### config.mk
export PLATFORM = asap7
export DESIGN_NAME = bomb_countdown
export DESIGN_NICKNAME = d
export VERILOG_FILES = /design/src/rtl/bomb_countdown.sv
export SDC_FILE = /design/constraint.sdc
export NUM_CORES = 1
export LEC_CHECK = 0
export BUFFER_PORTS_ARGS = -buffer_cell BUFx4_ASAP7_75t_R
export CAP_MARGIN = 0
export CORE_ASPECT_RATIO = 2
export CORE_MARGIN = 1.2
export CORE_UTILIZATION = 26
export CORNER = BC
export CTS_BUF_LIST = BUFx4_ASAP7_75t_R
export CTS_CLUSTER_DIAMETER = 25
export DETAILED_ROUTE_END_ITERATION = 8
export PLACE_DENSITY_LB_ADDON = 0.15
export SLEW_MARGIN = 20
export SYNTH_ARGS = -nofsm -noshare
export SYNTH_HDL_FRONTEND = slang
export SYNTH_SLANG_ARGS = --single-unit
### constraint.sdc
# times in ps, capacitances in fF
create_clock -name clk -period 270 [get_ports clk]
set_input_delay 27 -clock clk [delete_from_list [all_inputs] [get_ports clk]]
set_output_delay 27 -clock clk [all_outputs]
set_load 1 [all_outputs]
### src/rtl/bomb_countdown.sv
// Countdown timer for the bomb FSM: free-running one-second tick plus a two-digit BCD seconds counter.
// Optional build macro COUNTDOWN_TURBO_EN adds a `turbo` input that shortens the tick to a tenth of a second.
module bomb_countdown #(
  parameter int CLK_FREQ_HZ = 50000000,
  parameter int LOAD_TENS   = 1,
  parameter int LOAD_ONES   = 6,
  parameter int WARN_SECS   = 5
) (
  input  logic       clk,
  input  logic       resetN,
  input  logic       countLoadN,
  input  logic       countEnable,
`ifdef COUNTDOWN_TURBO_EN
  input  logic       turbo,
`endif
  output logic       OneSecPulse,
  output logic [3:0] tens,
  output logic [3:0] ones,
  output logic       timerEnd,
  output logic       lowTime
);

  localparam int PW = (CLK_FREQ_HZ > 1) ? $clog2(CLK_FREQ_HZ) : 1;
  localparam logic [PW-1:0] LAST_FULL = PW'(CLK_FREQ_HZ - 1);
`ifdef COUNTDOWN_TURBO_EN
  localparam logic [PW-1:0] LAST_TURBO = PW'(CLK_FREQ_HZ / 10 - 1);
`endif

  if (LOAD_TENS < 0 || LOAD_TENS > 9 || LOAD_ONES < 0 || LOAD_ONES > 9 || CLK_FREQ_HZ < 10) begin : g_bad_param
    $error("bomb_countdown: LOAD digits must be 0..9 and CLK_FREQ_HZ must be >= 10");
  end

  function automatic logic [7:0] bcd_dec(input logic [3:0] t, input logic [3:0] o);
    if (o != 4'd0) return {t, o - 4'd1};
    else           return {t - 4'd1, 4'd9};
  endfunction

  logic [PW-1:0] prescaler;
  logic [PW-1:0] last;
  logic          hit;
  logic          at_zero;
  logic [6:0]    count_bin;

  always_comb begin
    last = LAST_FULL;
`ifdef COUNTDOWN_TURBO_EN
    if (turbo) last = LAST_TURBO;
`endif
  end

  // >= rather than == so a shorter limit taking effect mid-period still fires promptly
  assign hit         = (prescaler >= last);
  assign OneSecPulse = resetN & countLoadN & hit;

  assign at_zero   = (tens == 4'd0) && (ones == 4'd0);
  assign count_bin = {3'b000, tens} * 7'd10 + {3'b000, ones};
  assign timerEnd  = at_zero;
  assign lowTime   = !at_zero && (count_bin <= 7'(WARN_SECS));

  always_ff @(posedge clk or negedge resetN) begin
    if (!resetN) begin
      prescaler <= '0;
      tens      <= 4'(LOAD_TENS);
      ones      <= 4'(LOAD_ONES);
    end else if (!countLoadN) begin
      prescaler <= '0;
      tens      <= 4'(LOAD_TENS);
      ones      <= 4'(LOAD_ONES);
    end else begin
      // prescaler never stops: the FSM needs ticks while the count is paused
      if (hit) prescaler <= '0;
      else     prescaler <= prescaler + 1'b1;
      if (hit && countEnable && !at_zero) {tens, ones} <= bcd_dec(tens, ones);
    end
  end

endmodule
### After elaboration in Yosys (flattened, before gate mapping)

Index checks and enable logic that the tools add are counted.

* mux-type cells: 7
* eq/ne operators: 2
* magnitude comparators: 2
* add/sub/neg operators: 4
* multipliers: 1
* bitwise gates (word level): 2
* reductions and logical operators: 9

Operators with widths (count)
* 26-bit 2-to-1 mux: 2
* 26-bit by 1-bit adder with 26-bit output (second input constant): 1
* 26-bit >= comparator (second input constant): 1
* 4-bit 2-to-1 mux: 4
* 4-bit zero test: 2
* 8-bit 2-to-1 mux: 1
* 4-bit by 1-bit subtractor with 4-bit output (second input constant): 2
* 7-bit by 4-bit adder with 7-bit output: 1
* 7-bit by 3-bit less-or-equal comparator with 1-bit output (second input constant): 1
* 4-bit by 3-bit multiplier with 6-bit output (second input constant): 1
* 1-bit logical AND: 4
* 4-bit nonzero test: 1
* 1-bit AND: 2
* 2-bit by 1-bit != test with 1-bit output (second input constant): 1
* 2-bit != test (second input constant): 1
* 2-bit AND reduction: 1
* 1-bit zero test: 1

* flip-flop bits (word level): 34
* input bits: 4

### Logic depth before layout (Yosys ltp)

* depth in word-level cells: 6
* depth in mapped cells: 7

### Worst setup path after synthesis

Ideal clock, no wire load.

* kind: register -> register
* from: register prescaler[0]
* to: register prescaler[19]
* stages on the path, launching flop included: 7
* clock period less this slack: 271.0 ps
* arrival: 256.4 ps
* slack: -1.0 ps
* cells stage by stage: DFFASRHQNx1 > OR5x2 > OR5x1 > OR4x1 > OR4x1 > XOR2x2 > AND2x4

* longest elaborated chain between the ends: 3
* elaborated cells on any way between the ends: 4
* classes of those cells: add/sub: 1; order compare: 1; mux: 2

RTL lines
* start, declared: line 38 `logic [PW-1:0] prescaler;`
* start signal, assigned: line 72 `else prescaler <= prescaler + 1'b1;`
* 26-bit by 1-bit adder with 26-bit output / 26-bit >= comparator (equally long branches): line 72, 52
* 26-bit 2-to-1 mux *: line 71 `if (hit) prescaler <= '0;`
* 26-bit 2-to-1 mux *: line 65 `end else if (!countLoadN) begin`

Mark *: on every way between the ends. The rest lies on a longest branch, timed or not.
A chain may end at the register's enable or synchronous reset.

### Worst setup path in the final report

* from: register prescaler[22]
* to: output port OneSecPulse

* longest elaborated chain between the ends: 2

RTL lines
* 26-bit >= comparator: line 52 `assign hit = (prescaler >= last);`
* 1-bit AND: line 53 `assign OneSecPulse = resetN & countLoadN & hit;`
* end, declared: line 16 `output logic OneSecPulse,`

Every way passes these cells.

==> results_dict.tcl <==
set metrics [dict create \
    post-dp-hpwl_um 425.5 \
    r2r_end "prescaler[24]" \
    setup_tns_ps 0 \
    crit_end "OneSecPulse" \
    status "finished clean" \
    synth_comb_area_leader "simple AND/OR/NAND/NOR gates" \
    ctsRootBufferMaster "BUFx4" \
    drive_gt1_share_pct 31.33 \
    leakage_nw 17.83 \
    yosysSeqAreaShare_pct 48.39 \
    grt_max_degree 36 \
    synth-seq-cells 34 \
    coreArea_um2 99.32 \
    fmaxAchievable_mhz 3827 \
    wl_m2_um 171 \
    cts_tree "built" \
    wl_per_cell_um 1.595 \
    grt_usage_pct 4.574 \
    yosysWarningCount 1 \
    pin_count 15 \
    timing.final.crit_share_pct 96.78 \
    grt_pass1_vias 1826 \
    fp-row-count 52 \
    routabilityCongestion 0.5051 \
    nFillCells 499 \
    cp-start-kind "flop" \
    yosys.area.top_type "DFFASRHQNx1" \
    setup_viol 0 \
    drt_pass1_iterations 2 \
    n_antenna_cell 0 \
    hold_viol_final 0 \
    postRouteAntennaNets 0 \
    die_height_um 16.71 \
    min_path_type "in -> reg" \
    cts_buffers 5 \
    cts.sinks 34 \
    reg2regPathDepth 6 \
    crit_arrival_ps 234 \
    cp.required_ps 243 \
    yosys-top-cells-area "DFFASRHQNx1 48%, AND3x1 8.5%, NAND2x1 6.9%" \
    path_class "reg -> out" \
    die-area_um2 159.7 \
    cts.clk_slew.worst_paths_ps 16 \
    drv_slew 0 \
    worst_slew_pin_slew_ps 68.84 \
    vias 1876 \
    max-cap-violations 0 \
    synth-xor-area-share_pct 2.463 \
    final_cell_mix "34 x DFFASRHQNx1, 34 x TIEHIx1, 26 x AND3x1, 20 x NAND2x1, 19 x BUFx4" \
    synthSimpleGateAreaFrac_pct 35.58 \
    synth_compound_area_share_pct 9.524 \
    finClkSkew_ps 2.272 \
    cp_max_fo 3 \
    synthCells 179 \
    drt_wl_total_um 563 \
    fin_nets 252 \
    final.min_clock_period_ps 261.3 \
    seqCellArea_um2 12.89 \
    route.detailed.drc 0 \
    max-slew-margin-rel_pct 78.49 \
    vdd_ir_drop_max_uv 2778 \
    htree_levels 2 \
    wl_m4_um 29 \
    initial_core_util_pct 26.82 \
    wl_m3_um 344 \
    endpoint_kind "primary output" \
    pre_cts_ws_ps 18.72 \
    clk_path_buf_depth 2 \
    cp_slowest_cell "DFFASRHQNx1" \
    port_buffers 14 \
    die-width_um 9.557 \
    syn_avg_cell_area_um2 0.1488 \
    vias_per_cell 5.314 \
    multi_input_area_um2 12.86 \
    cpPeakStageDelay_ps 44 \
    yosysTopAreaCellShare_pct 48.39 \
    cpMostUsedCell "OR4x1" \
    synth_cell_types 31 \
    drt_iter0_drc 25 \
    netlist_area_um2 26.64 \
    timing.rr.start "prescaler[3]" \
    clock_latency_ps 41 \
    final_util_pct 35.00 \
    synth-main-ff-cell "DFFASRHQNx1" \
    overflow 0 \
    crit_chain "OR5x1 > OR4x1 > OR4x1 > NAND2x2 > AND3x1 > BUFx4f" \
    async_flop_share_pct 100.0 \
    area_growth_pct 30.49 \
    grt_first_pass_wirelength_um 896 \
    rsz0062_at_grt "no" \
    worstSetupStartpoint "prescaler[22]" \
    layout_setup_ws_ps 8.685 \
    reg2reg_setup_slack_ps 20 \
    synth_fa_ha_area_share_pct 0.4926 \
    power_density_mw_per_mm2 7396 \
]
==> power breakdown <==
group / total (mW) / internal, mW / switching, mW
sequential: 0.112 / 0.111 / 0.000744
clock: 0.122 / 0.0554 / 0.0667
combinational: 0.0232 / 0.00764 / 0.0155
total: 0.257 / 0.174 / 0.0830
==> timing repair <==
action,in CTS,in global routing
pin swaps,1,4
setup buffers,4,3
setup endpoints to repair,1,1
resized for setup,1,1
hold buffers,1,0
endpoints found under the hold margin,17,0
==> metal layers <==
metal,GRT usage [%],vias up,part of all wire (%)
M4,1.381,12,5.2
M2,7.669,1055,30
M3,10.96,73,61
M1,-,736,-
M6,0,0,0
M7,0,-,0
M5,1.837,0,3.0
==> worst max-delay path: cells and delay by family (launching register included) <==
family	cells	cell delay (ps)
DFF	1	44
and+or+nand+nor	5	135
buffers and inverters	1	13
==> per-stage QoR <==
step           instances  total power, mW  hold slack, ps  cell area [um2]
2_1_floorplan        212           0.1279           1.208            28.08
3_3_place_gp         337           0.1375           40.75            33.27
3_5_place_dp         337           0.1375           41.08            33.27
4_1_cts              350           0.2610           2.661            34.48
5_1_grt              353           0.2677           2.272            34.76
6_report             353           0.2571           4.266            34.76
==> state kept, by name (all words and copies together) (netlist names) <==
| name | count |
|---|---|
| ones | 4 |
| tens | 4 |
| prescaler | 26 |
==> cell families (layout without fill, tap and decap cells) <==
| logic type | count (synthesis) | in the layout |
|---|---|---|
| AND/OR/NAND/NOR | 100 | 100 |
| flip-flops | 34 | 34 |
| AO/OA/AOI/OAI | 21 | 21 |
| buffers and inverters | 18 | 55 |
| XOR/XNOR | 4 | 4 |
| adder cells (fa/ha/maj) | 1 | 1 |
| other | 1 | 34 |
==> layout make-up <==
| type | instances | area share (%) |
|---|---|---|
| inverter | 14 | 1.762 |
| multi-input combinational | 126 | 37.00 |
| clock inverter | 2 | 0.3356 |
| clock buffer | 6 | 1.762 |
| timing repair buffer | 33 | 9.060 |
| tap | 104 | 8.725 |
| tie | 34 | 4.279 |
| sequential | 34 | 37.08 |
==> synthesized netlist by cell type (4+ instances only) <==
| cell type | n |
|---|---|
| AND2x2 | 8 |
| AND3x1 | 26 |
| AND4x1 | 5 |
| BUFx2 | 4 |
| DFFASRHQNx1 | 34 |
| INVx1 | 14 |
| NAND2x1 | 21 |
| OA21x2 | 5 |
| OAI21x1 | 5 |
| OR2x2 | 9 |
| OR3x1 | 11 |
| OR4x1 | 7 |
==> how the worst min path moves through the flow <==
stage / start / end / slack, ps / cells past startpoint
floorplan: resetN / ones[1] / 1 / 0
global placement: resetN / prescaler[6] / 41 / 1
detailed placement: resetN / prescaler[6] / 41 / 1
CTS: countLoadN / tens[2] / 3 / 2
global route: countLoadN / tens[2] / 2 / 2
finish: countLoadN / tens[2] / 4 / 2
Power figures use the tool's default switching activity.
